===== src/rtl/reg_scoreboard_if.sv =====
// reg_scoreboard_if: ID/EXE/WB hooks of the issue-side scoreboard.
// master drives the pipeline side, slave is the scoreboard.
interface reg_scoreboard_if #(
  parameter int REG_FILE_ADDR_LEN = 4,
  parameter int REG_FILE_SIZE     = 16
);
  logic                         freeze;
  logic                         fwd_en;
  logic [REG_FILE_ADDR_LEN-1:0] src1_ID;
  logic [REG_FILE_ADDR_LEN-1:0] src2_ID;
  logic                         two_src_ID;
  logic                         src1_used_ID;
  logic                         issue_valid;
  logic                         issue_wb_en;
  logic [REG_FILE_ADDR_LEN-1:0] issue_dest;
  logic                         issue_mem_r_en;
  logic                         wb_valid;
  logic [REG_FILE_ADDR_LEN-1:0] wb_dest;
  logic                         hazard;
  logic [REG_FILE_SIZE-1:0]     busy_vec;
  logic                         sb_err;

  modport master (
    output freeze, fwd_en,
    output src1_ID, src2_ID,
    output two_src_ID, src1_used_ID,
    output issue_valid, issue_wb_en,
    output issue_dest, issue_mem_r_en,
    output wb_valid, wb_dest,
    input  hazard, busy_vec, sb_err
  );

  modport slave (
    input  freeze, fwd_en,
    input  src1_ID, src2_ID,
    input  two_src_ID, src1_used_ID,
    input  issue_valid, issue_wb_en,
    input  issue_dest, issue_mem_r_en,
    input  wb_valid, wb_dest,
    output hazard, busy_vec, sb_err
  );
endinterface


===== src/rtl/reg_scoreboard.sv =====
// reg_scoreboard: per-register in-flight write counters and
// load-in-EXE tracker driving the ID-stage stall.
module reg_scoreboard #(
  parameter int REG_FILE_ADDR_LEN = 4,
  parameter int REG_FILE_SIZE     = 16,
  parameter int CNT_LEN           = 2
) (
  input  logic           clk,
  input  logic           rst,
  reg_scoreboard_if.slave sb
);
  typedef logic [REG_FILE_ADDR_LEN-1:0] addr_t;
  typedef logic [CNT_LEN-1:0]           cnt_t;

  localparam cnt_t CNT_MAX = {CNT_LEN{1'b1}};

  cnt_t  cnt_q [REG_FILE_SIZE];
  cnt_t  cnt_d [REG_FILE_SIZE];
  logic  err_q, err_d;
  logic  ld_v_q, ld_v_d;
  addr_t ld_dest_q, ld_dest_d;
  logic  inc, dec;
  logic  m1, m2;

  assign inc = sb.issue_valid & sb.issue_wb_en;
  assign dec = sb.wb_valid;

  // Next-state counters with saturation and error capture.
  always_comb begin
    err_d = err_q;
    for (int r = 0; r < REG_FILE_SIZE; r++) begin
      logic inc_r, dec_r;
      cnt_d[r] = cnt_q[r];
      inc_r = inc && (sb.issue_dest == addr_t'(r));
      dec_r = dec && (sb.wb_dest == addr_t'(r));
      if (inc_r && !dec_r) begin
        if (cnt_q[r] == CNT_MAX) err_d = 1'b1;
        else cnt_d[r] = cnt_q[r] + cnt_t'(1);
      end else if (dec_r && !inc_r) begin
        if (cnt_q[r] == '0) err_d = 1'b1;
        else cnt_d[r] = cnt_q[r] - cnt_t'(1);
      end
    end
    ld_v_d    = inc & sb.issue_mem_r_en;
    ld_dest_d = sb.issue_dest;
  end

  // State update; a frozen pipeline holds everything.
  always_ff @(posedge clk or negedge rst) begin
    if (!rst) begin
      for (int r = 0; r < REG_FILE_SIZE; r++)
        cnt_q[r] <= '0;
      err_q     <= 1'b0;
      ld_v_q    <= 1'b0;
      ld_dest_q <= '0;
    end else if (!sb.freeze) begin
      for (int r = 0; r < REG_FILE_SIZE; r++)
        cnt_q[r] <= cnt_d[r];
      err_q     <= err_d;
      ld_v_q    <= ld_v_d;
      ld_dest_q <= ld_dest_d;
    end
  end

  // A source hits on a load in EXE when forwarding is on,
  // otherwise on any pending writer not retiring right now.
  function automatic logic hit(input addr_t s);
    logic retiring;
    retiring = sb.wb_valid && (sb.wb_dest == s)
            && (cnt_q[s] == cnt_t'(1));
    if (sb.fwd_en) return ld_v_q && (s == ld_dest_q);
    return (cnt_q[s] != '0) && !retiring;
  endfunction

  // Stall decision from the two ID source ports.
  always_comb begin
    m1 = sb.src1_used_ID & hit(sb.src1_ID);
    m2 = sb.two_src_ID & hit(sb.src2_ID);
  end

  assign sb.hazard = m1 | m2;
  assign sb.sb_err = err_q;

  // Busy flags straight from the registered counters.
  always_comb begin
    for (int r = 0; r < REG_FILE_SIZE; r++)
      sb.busy_vec[r] = (cnt_q[r] != '0);
  end
endmodule


===== src/flat_wrapper.sv =====
// flat-port wrapper written by rule: the top's interface ports become plain ports
module reg_scoreboard_flat 
#(
  parameter int REG_FILE_ADDR_LEN = 4,
  parameter int REG_FILE_SIZE     = 16,
  parameter int CNT_LEN           = 2
)
  (clk, rst, sb_freeze, sb_fwd_en, sb_src1_ID, sb_src2_ID, sb_two_src_ID, sb_src1_used_ID, sb_issue_valid, sb_issue_wb_en, sb_issue_dest, sb_issue_mem_r_en, sb_wb_valid, sb_wb_dest, sb_hazard, sb_busy_vec, sb_sb_err);
  reg_scoreboard_if #(.REG_FILE_ADDR_LEN(REG_FILE_ADDR_LEN), .REG_FILE_SIZE(REG_FILE_SIZE)) sb_i ();
  input  logic clk;
  input  logic rst;
  input wire logic [$bits(sb_i.freeze)-1:0] sb_freeze;
  input wire logic [$bits(sb_i.fwd_en)-1:0] sb_fwd_en;
  input wire logic [$bits(sb_i.src1_ID)-1:0] sb_src1_ID;
  input wire logic [$bits(sb_i.src2_ID)-1:0] sb_src2_ID;
  input wire logic [$bits(sb_i.two_src_ID)-1:0] sb_two_src_ID;
  input wire logic [$bits(sb_i.src1_used_ID)-1:0] sb_src1_used_ID;
  input wire logic [$bits(sb_i.issue_valid)-1:0] sb_issue_valid;
  input wire logic [$bits(sb_i.issue_wb_en)-1:0] sb_issue_wb_en;
  input wire logic [$bits(sb_i.issue_dest)-1:0] sb_issue_dest;
  input wire logic [$bits(sb_i.issue_mem_r_en)-1:0] sb_issue_mem_r_en;
  input wire logic [$bits(sb_i.wb_valid)-1:0] sb_wb_valid;
  input wire logic [$bits(sb_i.wb_dest)-1:0] sb_wb_dest;
  output wire logic [$bits(sb_i.hazard)-1:0] sb_hazard;
  output wire logic [$bits(sb_i.busy_vec)-1:0] sb_busy_vec;
  output wire logic [$bits(sb_i.sb_err)-1:0] sb_sb_err;
  assign sb_i.freeze = sb_freeze;
  assign sb_i.fwd_en = sb_fwd_en;
  assign sb_i.src1_ID = sb_src1_ID;
  assign sb_i.src2_ID = sb_src2_ID;
  assign sb_i.two_src_ID = sb_two_src_ID;
  assign sb_i.src1_used_ID = sb_src1_used_ID;
  assign sb_i.issue_valid = sb_issue_valid;
  assign sb_i.issue_wb_en = sb_issue_wb_en;
  assign sb_i.issue_dest = sb_issue_dest;
  assign sb_i.issue_mem_r_en = sb_issue_mem_r_en;
  assign sb_i.wb_valid = sb_wb_valid;
  assign sb_i.wb_dest = sb_wb_dest;
  assign sb_hazard = sb_i.hazard;
  assign sb_busy_vec = sb_i.busy_vec;
  assign sb_sb_err = sb_i.sb_err;
  reg_scoreboard #(.REG_FILE_ADDR_LEN(REG_FILE_ADDR_LEN), .REG_FILE_SIZE(REG_FILE_SIZE), .CNT_LEN(CNT_LEN)) u_core (.clk(clk), .rst(rst), .sb(sb_i));
endmodule

===== config.mk =====
export PLATFORM = asap7
export DESIGN_NAME = reg_scoreboard_flat
export DESIGN_NICKNAME = d
export VERILOG_FILES = /design/src/rtl/reg_scoreboard_if.sv /design/src/rtl/reg_scoreboard.sv /design/src/flat_wrapper.sv
export SDC_FILE = /design/constraint.sdc
export NUM_CORES = 1
export LEC_CHECK = 0
export BUFFER_PORTS_ARGS = -buffer_cell BUFx2_ASAP7_75t_R
export CORE_ASPECT_RATIO = 0.8
export CORE_UTILIZATION = 55
export CORNER = BC
export CTS_CLUSTER_DIAMETER = 25
export DETAILED_ROUTE_END_ITERATION = 8
export GPL_TIMING_DRIVEN = 0
export PLACE_DENSITY = 0.79
export SETUP_SLACK_MARGIN = 30.0
export SYNTH_ARGS = -nofsm -noshare
export SYNTH_HDL_FRONTEND = slang
export SYNTH_SLANG_ARGS = --single-unit

===== constraint.sdc =====
# times in ps, capacitances in fF
create_clock -name clk -period 244 [get_ports clk]
set_input_delay 48.8 -clock clk [delete_from_list [all_inputs] [get_ports clk]]
set_output_delay 48.8 -clock clk [all_outputs]
set_load 5 [all_outputs]

# [Word-level counts from Yosys, hierarchy flattened]
# Index checks and enable logic that the tools add are counted.
[word_totals] memories=0 input_bits=26 romBits=0 mem_bits_rw=0 wordCells=458 latch_bits=0 register_bits=38
[op_classes] magnitude_cmp=2 n_mul=0 div_mod_pow=0 eq_ne=84 n_shift=0 n_addsub=32 reduce_logical=174 bitwise=8 mux=139
[ops] operator="2-bit two-way mux" n=68
[ops] operator="1-bit logical AND" n=72
[ops] operator="1-bit two-way mux" n=69
[ops] operator="2-bit nonzero test" n=34
[ops] operator="4-bit equality test, second input constant" n=16
[ops] operator="4-bit AND reduction" n=16
[ops] operator="1-bit logical NOT" n=34
[ops] operator="2-bit by 1-bit adder with 2-bit output, second input constant" n=16
[ops] operator="2-bit equality test, second input constant" n=16
[ops] operator="4-bit by 3-bit equality test with 1-bit output, second input constant" n=8
[ops] operator="2-bit logical NOT" n=16
[ops] operator="2-bit by 1-bit != test with 1-bit output, second input constant" n=16
[ops] operator="2-bit != test, second input constant" n=16
[ops] operator="2-bit by 1-bit subtractor with 2-bit output, second input constant" n=16
[ops] operator="2-bit binary-select mux with 4-bit select" n=2
[ops] operator="4-bit by 2-bit equality test with 1-bit output, second input constant" n=4
[ops] operator="4-bit equality test" n=4
[ops] operator="5-bit greater-or-equal comparator, second input constant" n=2
[ops] operator="4-bit inverter with 5-bit output" n=2
[ops] operator="4-bit by 1-bit equality test with 1-bit output, second input constant" n=2
[ops] operator="4-bit logical NOT" n=2
[ops] operator="1-bit AND" n=4
[ops] operator="2-bit by 1-bit equality test with 1-bit output, second input constant" n=2
[ops] operator="1-bit inverter" n=1
[ops] operator="1-bit bitwise OR" n=1

# [Depth between registers and ports, before layout]
# Gate-level depths: netlist of run 1.
[depth] ltp_word=51 mapped_depth=8 depth_no_buf=6

# [Worst setup path before layout of run 1]
# Ideal clock, no wire load.
[synth_path] path_kind="input to output" start="input port sb_src2_ID[1]" end="output port sb_hazard" required_ps=195.2 path_stages=7 arrival_ps=221.7 setup_slack_ps=-26.5 path_buffers=1 cell_sequence="BUFx2 INVx1 OA211x2 OR3x1 OA211x2 OA221x2 OR4x1"
[synth_between] elab_chain_len=11 word_cells_on_any_way=17
[synth_rtl] item="from (decl)" line="flat_wrapper.sv:15" rtl="input wire logic [$bits(sb_i.src2_ID)-1:0] sb_src2_ID;"
[synth_rtl] item="4-bit inverter with 5-bit output (implied by the code)" line="reg_scoreboard.sv:70, reg_scoreboard.sv:72"
[synth_rtl] item="2-bit binary-select mux with 4-bit select" line="reg_scoreboard.sv:70, reg_scoreboard.sv:72"
[synth_rtl] item="2-bit two-way mux (implied by the code) (2 in a row)" line="reg_scoreboard.sv:70, reg_scoreboard.sv:72"
[synth_rtl] item="2-bit by 1-bit equality test with 1-bit output" line="reg_scoreboard.sv:70" rtl="&& (cnt_q[s] == cnt_t'(1));"
[synth_rtl] item="1-bit logical AND" line="reg_scoreboard.sv:70"
[synth_rtl] item="1-bit logical NOT" line="reg_scoreboard.sv:72" rtl="return (cnt_q[s] != '0) && !retiring;"
[synth_rtl] item="1-bit logical AND" line="reg_scoreboard.sv:72"
[synth_rtl] item="1-bit two-way mux (*)" line="reg_scoreboard.sv:72"
[synth_rtl] item="1-bit AND (*)" line="reg_scoreboard.sv:78" rtl="m2 = sb.two_src_ID & hit(sb.src2_ID);"
[synth_rtl] item="1-bit bitwise OR (*)" line="reg_scoreboard.sv:81" rtl="assign sb.hazard = m1 | m2;"
[synth_rtl] item="to (decl)" line="flat_wrapper.sv:24" rtl="output wire logic [$bits(sb_i.hazard)-1:0] sb_hazard;"
# Mark *: on every way between the ends. The rest lies on a longest branch, timed or not. The select of a mux whose other input is x is not followed.

# [Final worst setup path of run 1]
[layout_path] start="register u_core.cnt_q[0] (netlist bit)" end="output port sb_hazard"
[layout_between] elab_chain_len=10 word_cells_on_any_way=21
[layout_rtl] item="from (decl)" line="reg_scoreboard.sv:17" rtl="cnt_t cnt_q [REG_FILE_SIZE];"
[layout_rtl] item="from (signal, indexed assignment)" line="reg_scoreboard.sv:58" rtl="cnt_q[r] <= cnt_d[r];"
[layout_rtl] item="2-bit binary-select mux with 4-bit select" line="reg_scoreboard.sv:70, reg_scoreboard.sv:72"
[layout_rtl] item="2-bit two-way mux (implied by the code) (2 in a row)" line="reg_scoreboard.sv:70, reg_scoreboard.sv:72"
[layout_rtl] item="2-bit by 1-bit equality test with 1-bit output" line="reg_scoreboard.sv:70"
[layout_rtl] item="1-bit logical AND" line="reg_scoreboard.sv:70"
[layout_rtl] item="1-bit logical NOT" line="reg_scoreboard.sv:72"
[layout_rtl] item="1-bit logical AND" line="reg_scoreboard.sv:72"
[layout_rtl] item="1-bit two-way mux" line="reg_scoreboard.sv:72"
[layout_rtl] item="1-bit AND, on equally long branches" line="reg_scoreboard.sv:77, reg_scoreboard.sv:78"
[layout_rtl] item="1-bit bitwise OR (*)" line="reg_scoreboard.sv:81"
# Marked as above.

==> results of run 1 <==
## through the flow
step / setup WS (ps) / instance area (um^2) / utilization
global placement: -51.9 / 69.3 / 0.617
CTS: -60.9 / 70.5 / 0.628
finish: -61.0 / 70.9 / 0.631
floorplan: -21.2 / 64.8 / -
global route: -65.7 / 70.9 / 0.631
detailed placement: -53.2 / 69.3 / 0.617
## power by group
group	switching, mW	total [mW]	internal (mW)
registers	0.0318	0.284	0.252
logic	0.276	0.507	0.231
clock network	0.0784	0.138	0.0597
## layout by cell type, fill, tap and decap left out, types with 9 or more instances in the layout
cell and count:
BUFx2 65, NAND2x1 63, INVx1 50, AO21x1 45, DFFASRHQNx1 38, TIEHIx1 38
OA21x2 36, OA211x2 30, AND3x1 30, OR3x1 27, OAI21x1 21, AND2x2 16
AND5x1 14, NOR2x1 14, OR5x1 14, BUFx3 13, AOI21x1 12, OR4x1 12
XOR2x2 10, AND4x1 9
## cell families (layout without fill, tap and decap cells)
kind of cell    Yosys count  after routing  share of synthesized area
xor+xnor                 18             18                     0.0461
other cells               1             38                   0.000698
simple gates            220            220                      0.337
compound gates          163            163                      0.287
flops                    38             38                      0.230
buf+inv                  97            146                     0.0991
## area by class of cell
class | instances | area, um^2 | area share
Tie cell | 38 | 1.66 | 0.0235
Tap cell | 70 | 2.04 | 0.0288
Timing Repair Buffer | 42 | 3.25 | 0.0459
Sequential cell | 38 | 14.4 | 0.203
Multi-Input combinational cell | 401 | 42.2 | 0.595
Clock buffer | 7 | 0.656 | 0.00926
Inverter | 52 | 2.30 | 0.0325
Buffer | 45 | 4.37 | 0.0617
## registers in the layout, summed over array words and instances, names as in the netlist
register and flops:
u_core.sb.sb_err 1, u_core.ld_v_q 1, u_core.cnt_q 32, u_core.ld_dest_q 4
## final timing paths
check / to / slack [ps] / depth (start not counted)
setup / recovery: sb_hazard / -61 / 7
hold / removal: u_core.ld_dest_q[2] / 23 / 3
setup reg to reg: u_core.sb.sb_err / 37 / 7
hold reg to reg: u_core.ld_dest_q[0] / 45 / 1
max in group asynchronous: u_core.cnt_q[27] / 190 / 1
min in group asynchronous: u_core.cnt_q[19] / 27 / 1
## worst min-delay path, stage by stage
cell	delay (ps)
BUFx4f	14
NAND2x1	11
OAI21x1	6
## layer usage
layer,up-vias,share of wire,global-route usage
M1,2070,-,-
M2,3108,0.35,0.306
M3,553,0.48,0.251
M4,62,0.14,0.0313
M5,0,0.031,0.0298
M6,0,0,0
M7,-,0,0
## what timing repair did
action,CTS,global route
setup endpoints to repair,1,1
setup buffers,4,4
resized for setup,9,1
pin swaps,2,0
==> qor.yml, run 1 <==
run_status:
  violations: "negative setup slack"
  status: "complete, but fails checks"
setup_path:
  path_max_fanout: 6
  arrival_ps: 256
  path_common_cell: "OA211x2"
  path_class: "reg2out"
  r2r-start: "u_core.cnt_q[20]"
  crit_family: "compound AO/OA/AOI/OAI gates"
  critPathBufInv: 1
  critPathMaxStageDelay_ps: 59
  crit_path_end_kind: "output pin"
  startpoint_type: "flop"
  path_cells: "NAND2x1, OA211x2, OR3x1, OA211x2, OA221x2, OR4x2, BUFx6f"
  crit_start: "u_core.cnt_q[0]"
  cp.required_ps: 195
  crit_slowest_cell: "DFFASRHQNx1"
die:
  rows: 35
  start_util: 0.558
  core-area_um2: 112
  die-area_um2: 161
  die_w_um: 13.9
  num_io_pins: 44
  dieHeight_um: 11.5
yosys:
  synth_area_um2: 62.7
  synth_top_area_cell: "DFFASRHQNx1"
  synthArstFlopShare: 1.00
  synthTopCellsByArea: "DFFASRHQNx1 (23%), NAND2x1 (8.8%), AO21x1 (6.3%)"
  postSynthCellCount: 537
  synth_cell_types: 40
  synth.top_cell.area_share: 0.230
  ys_ff_latch: 38
  synth_top_flop_cell: "DFFASRHQNx1"
  yosysWarnings: 1
  seq_area_frac_synth: 0.230
  synthMostInstantiatedCell: "NAND2x1"
  synth.avg_cell_area_um2: 0.117
  synth_top_cells_by_count: "NAND2x1 (63), INVx1 (52), AO21x1 (45)"
clocking:
  cts_buffers: 5
  root_buffer: "BUFx4"
  postCtsHoldBufs: 0
  clk_latency_ps: 43
  clk_pin_slew_ps: 18
  cts_max_level: 2
  cts.path.max_buffers: 2
  cts_tree: "done"
  cts.sinks: 38
min_path:
  hold_class: "in2reg"
  hold_start: "sb_issue_dest[2]"
drt:
  num_vias: 5793
  drc: 0
  wl_m3_um: 813
  vias_per_cell: 8.36
  m2_length_um: 589
  antenna_left: 0
  firstDrtPassIters: 4
  wl_m4_um: 238
  wl_per_cell_um: 2.45
  drt_iter0_markers: 122
  finalWirelength_um: 1700
job:
  maxCapViolCount: 0
timing:
  finalHoldWorstSlack_ps: 23.4
  hold_violations: 0
  finalCritPeriodShare: 1.25
  worstMarginPinSlew_ps: 132
  clock_skew_ps: 2.81
  setup_viol: 1
  setup_tns_ps: -61.0
  relSlewSlack: 0.589
  setup_ws_ps: -61.0
  max_freq_ghz: 3.28
  period_needed_ps: 305
  slew_violations: 0
  rsz0062_at_grt: "true"
global_route:
  grt_pass1_vias: 5099
  grt_start_max_net_pins: 39
  grt_first_pass_wirelength_um: 2590
  grt.total_usage: 0.127
  grt-ovfl-total: 0
pwr:
  leakagePower_nw: 44.1
  power_mw: 0.929
  power.density_nw_per_um2: 13100
  peakVddDrop_v: 0.00310
placed_design:
  io_buffers: 34
  hpwlAfterDp_um: 1300
  gp_congestion: 0.659
  placedCellCount: 678
layout:
  instances_no_fill: 693
  antenna_cells: 0
  syn_to_final_growth_pct: 13.1
  fin_nets: 649
  drive_above_1_share: 0.345
  nFillCells: 650
Power figures use the tool's default switching activity.
==> inputs of run 2 (changes only) <==
--- a/config.mk
+++ b/config.mk
@@ -7,6 +7,7 @@
 export LEC_CHECK = 0
 export BUFFER_PORTS_ARGS = -buffer_cell BUFx2_ASAP7_75t_R
 export CORE_ASPECT_RATIO = 0.8
+export CORE_MARGIN = 1.5
 export CORE_UTILIZATION = 55
 export CORNER = BC
 export CTS_CLUSTER_DIAMETER = 25
==> run 2 against run 1 <==
Compared with the run above: the flow still finishes with violations (negative setup slack); critical endpoint unchanged; cell count rose by 0.72%; critical path depth rose by 1; clock skew is 0.11 ps lower; combinational power up 1%; routed wire length grew 1.4%; core utilization increased by 2.7 points; largest power group unchanged.
==> qor.yml, run 2 (synthesis results as in run 1) <==
run_status:
  status: "complete, but fails checks"
  violations: "negative setup slack"
layout:
  fin_nets: 655
  postLayoutCellArea_um2: 71.8
  antenna_cells: 0
  reg_top3: "u_core.cnt_q x32, u_core.ld_dest_q x4"
  mostFrequentLayoutCells: "NAND2x1 (63), BUFx2 (61), INVx1 (50), AO21x1 (45)"
  largest_register_ffs: 32
  final_common_cell: "NAND2x1"
  syn_to_final_growth_pct: 14.6
  nFillCells: 628
  regMostFlops: "u_core.cnt_q"
  drive_above_1_share: 0.352
  multi_input_area_um2: 42.2
  instances_no_fill: 698
  seqCellArea_um2: 14.4
  utilization: 0.658
global_route:
  grt.total_usage: 0.109
  grt-ovfl-total: 0
  grt_pass1_vias: 5027
  grt_first_pass_wirelength_um: 2650
  grt_start_max_net_pins: 39
drt:
  antenna_left: 0
  drt_iter0_markers: 235
  num_vias: 5762
  finalWirelength_um: 1720
  drc: 0
  vias_per_cell: 8.26
  wl_per_cell_um: 2.46
  firstDrtPassIters: 4
timing:
  relSlewSlack: 0.599
  setup_viol: 1
  finalCritPeriodShare: 1.24
  period_needed_ps: 302
  clock_skew_ps: 2.70
  slew_violations: 0
  rsz0062_at_grt: "true"
  max_freq_ghz: 3.31
  setup_ws_ps: -58.3
  hold_violations: 0
  worstMarginPinSlew_ps: 128
min_path:
  hold_class: "in2reg"
  hold_path_depth: 3
  hold_end: "u_core.ld_dest_q[2]"
  hold_start: "sb_issue_dest[2]"
placed_design:
  placedCellCount: 676
  placed_area_um2: 69.2
  io_buffers: 34
  gp_congestion: 0.639
  hpwlAfterDp_um: 1310
die:
  start_util: 0.574
  die-area_um2: 187
  num_io_pins: 44
  dieHeight_um: 12.5
  rows: 34
  core-area_um2: 109
  die_w_um: 14.9
clocking:
  clk_pin_slew_ps: 20
  cts.sinks: 38
  cts_max_level: 2
  clk_latency_ps: 44
  postCtsHoldBufs: 0
  cts_tree: "done"
  cts_buffers: 5
  root_buffer: "BUFx4"
  cts.path.max_buffers: 2
setup_path:
  r2r-end: "u_core.sb.sb_err"
  arrival_ps: 254
  startpoint_type: "flop"
  path_class: "reg2out"
  cp.required_ps: 195
  path_max_fanout: 2
  r2r_slack_ps: 35
  r2r-start: "u_core.cnt_q[20]"
  ff2ff_path_depth: 7
  crit_path_end_kind: "output pin"
job:
  maxCapViolCount: 0
pwr:
  power_mw: 0.973
  peakVddDrop_v: 0.00342
  power.density_nw_per_um2: 13600
  leakagePower_nw: 45.5
## run 2: cell types whose count changed in the layout (fill, tap and decap cells not counted), sizes merged
cell and delta:
BUF +7
## run 2: layout make-up
type / instances / area share
well taps: 68 / 0.0276
repair buffers: 48 / 0.0526
multi-input cells: 401 / 0.588
inverters: 52 / 0.0321
flip-flops and latches: 38 / 0.201
tie cells: 38 / 0.0232
clock buffers: 8 / 0.0138
plain buffers: 45 / 0.0624
## run 2: power by group
| group | internal, mW | switching, mW |
|---|---|---|
| clock network | 0.100 | 0.0822 |
| logic | 0.232 | 0.281 |
| registers | 0.252 | 0.0271 |
## run 2: critical path, cell delays in order, from the launching register on
cell and delay [ps]:
DFFASRHQNx1 45, BUFx6f 15, NAND2x1 6, OA211x2 25, OR3x1 20, OA211x2 27
OA221x2 27, OR4x2 31, BUFx6f 15
## run 2: repair_timing
action | CTS | global route
endpoints found under the setup margin | 1 | 1
resized for setup | 11 | 3
setup buffers | 12 | 2
pin swaps | 2 | 0
## run 2: metal layers
| layer | track usage | vias up | wire length (um) |
|---|---|---|---|
| M7 | 0 | - | 0 |
| M6 | 0 | 0 | 0 |
| M5 | 0.0238 | 0 | 44 |
| M4 | 0.0289 | 53 | 265 |
| M3 | 0.209 | 544 | 813 |
| M2 | 0.267 | 3082 | 595 |
| M1 | - | 2083 | - |
## run 2: worst max path at each step
| stage | endpoint | startpoint | cells past startpoint |
|---|---|---|---|
| after detailed placement | sb_hazard | sb_src1_ID[0] | 10 |
| after global placement | sb_hazard | sb_src1_ID[0] | 10 |
| final | sb_hazard | u_core.cnt_q[4] | 8 |
| after CTS | sb_hazard | u_core.cnt_q[4] | 8 |
| after global routing | sb_hazard | u_core.cnt_q[4] | 8 |
| after floorplan | sb_hazard | sb_src2_ID[0] | 7 |
## run 2: per-stage QoR
stage                     setup TNS, ps  hold WS [ps]  setup WS [ps]
after floorplan                   -21.2          31.9          -21.2
after global placement            -55.4          43.6          -53.4
after detailed placement          -56.4          44.0          -53.7
final                             -58.3          22.5          -58.3
after CTS                         -57.6          21.9          -57.6
after global routing              -62.6          21.9          -62.6
==> inputs of run 3 (changes only) <==
==> constraint.sdc (replaced) <==
# times in ps, capacitances in fF
create_clock -name clk -period 244 [get_ports clk]
set_input_delay 48.8 -clock clk [delete_from_list [all_inputs] [get_ports clk]]
set_output_delay 48.8 -clock clk [all_outputs]
set_load 1 [all_outputs]
==> run 3 against run 2 <==
Compared with the run above: the flow still finishes with violations (negative setup slack); die area did not move; cell count fell by 0.43%; power fell by 1.4%; largest power group unchanged; critical endpoint unchanged; routed wire length rose by 0.35%; sequential cell count did not move; sequential power barely moved; sequential share of layout area rose by 0.12 points; clock power rose by 4%; combinational power fell by 4.7%; design area fell by 0.61%.
==> qor.yml, run 3 (synthesis results as in run 1) <==
run_status:
  status: "complete, but fails checks"
  violations: "negative setup slack"
setup_path:
  crit_start: "u_core.cnt_q[0]"
  r2r_slack_ps: 35
  startpoint_type: "flop"
  path_class: "reg2out"
  r2r-start: "u_core.cnt_q[20]"
  setup.worst_path.end: "sb_hazard"
  path_max_fanout: 6
  crit_path_end_kind: "output pin"
  arrival_ps: 250
  cp.required_ps: 195
  ff2ff_path_depth: 7
  r2r-end: "u_core.sb.sb_err"
layout:
  reg_top3: "u_core.cnt_q x32, u_core.ld_dest_q x4"
  drive_above_1_share: 0.348
  nFillCells: 642
  antenna_cells: 0
  regMostFlops: "u_core.cnt_q"
  fin_nets: 652
  instances_no_fill: 695
  postLayoutCellArea_um2: 71.3
  utilization: 0.654
  final_common_cell: "BUFx2"
  syn_to_final_growth_pct: 13.9
  mostFrequentLayoutCells: "BUFx2 (63), NAND2x1 (62), INVx1 (51), AO21x1 (45)"
  largest_register_ffs: 32
clocking:
  cts.path.max_buffers: 2
  root_buffer: "BUFx4"
  cts_buffers: 5
  cts_max_level: 2
  clk_pin_slew_ps: 20
  cts_tree: "done"
  cts.sinks: 38
  clk_latency_ps: 44
  postCtsHoldBufs: 0
min_path:
  hold_class: "in2reg"
  hold_path_depth: 3
  hold_start: "sb_issue_dest[2]"
drt:
  drc: 0
  wl_m4_um: 229
  num_vias: 5790
  wl_m3_um: 832
  wl_per_cell_um: 2.48
  antenna_left: 0
  drt_iter0_markers: 146
  vias_per_cell: 8.33
  firstDrtPassIters: 4
  m2_length_um: 613
  finalWirelength_um: 1730
timing:
  worstMarginPinSlew_ps: 132
  max_freq_ghz: 3.35
  hold_violations: 0
  setup_ws_ps: -54.4
  rsz0062_at_grt: "true"
  setup_viol: 1
  slew_violations: 0
  period_needed_ps: 298
  finalCritPeriodShare: 1.22
  relSlewSlack: 0.589
  clock_skew_ps: 2.69
placed_design:
  placedCellCount: 676
  io_buffers: 34
  gp_congestion: 0.643
  pre_cts_ws_ps: -42.2
  hpwlAfterDp_um: 1340
  placed_area_um2: 69.2
die:
  dieHeight_um: 12.5
  core-area_um2: 109
  rows: 34
  num_io_pins: 44
  start_util: 0.574
  die_w_um: 14.9
  die-area_um2: 187
global_route:
  grt_first_pass_wirelength_um: 2640
  grt.total_usage: 0.108
  grt_pass1_vias: 5113
  grt-ovfl-total: 0
  grt_start_max_net_pins: 39
pwr:
  power_mw: 0.960
  leakagePower_nw: 44.8
  peakVddDrop_v: 0.00373
  power.density_nw_per_um2: 13500
job:
  maxCapViolCount: 0
[run 3: power breakdown]
group	total (mW)	internal [mW]	switching (mW)
Clock	0.190	0.104	0.0860
Sequential	0.282	0.252	0.0304
Combinational	0.488	0.226	0.261
[run 3: layout make-up]
| type | count | area (um^2) | share of cell area |
|---|---|---|---|
| well taps | 68 | 1.98 | 0.0278 |
| multi-input cells | 401 | 42.2 | 0.592 |
| tie cells | 38 | 1.66 | 0.0233 |
| repair buffers | 45 | 3.46 | 0.0484 |
| inverters | 52 | 2.29 | 0.0321 |
| clock buffers | 8 | 1.04 | 0.0145 |
| flip-flops and latches | 38 | 14.4 | 0.202 |
| plain buffers | 45 | 4.29 | 0.0601 |
[run 3: worst min path at each step]
stage	end	slack (ps)
floorplan	u_core.cnt_q[0]	32
global placement	u_core.ld_dest_q[3]	44
detailed placement	u_core.ld_dest_q[3]	44
CTS	u_core.ld_dest_q[2]	22
global route	u_core.ld_dest_q[2]	22
finish	u_core.ld_dest_q[2]	22
[run 3: worst max-delay path, stage by stage, from the launching register on]
cell and delay (ps):
DFFASRHQNx1 58, NAND2x1 9, OA211x2 26, OR3x1 20, OA211x2 27, OA221x2 27, OR4x1 25, BUFx3 14
[run 3: per-stage QoR]
| step | TNS [ps] | hold WS (ps) |
|---|---|---|
| after global placement | -43.3 | 43.7 |
| after floorplan | -9.04 | 31.9 |
| after global routing | -59.1 | 21.6 |
| final | -54.4 | 22.3 |
| after CTS | -53.6 | 22.0 |
| after detailed placement | -44.9 | 44.3 |
[run 3: metal layers]
layer  part of all wire  GRT usage  up-vias
M7                    0          0        -
M6                    0          0        0
M5                0.028     0.0213        0
M4                 0.13     0.0235       60
M3                 0.48      0.218      521
M2                 0.36      0.260     3132
M1                    -          -     2077
[run 3: repair_timing]
action / in CTS / in global routing
hold endpoints to repair: 0 / 0
gates resized for setup: 6 / 1
pin swaps: 2 / 0
endpoints found under the setup margin: 1 / 1
setup buffers: 6 / 5
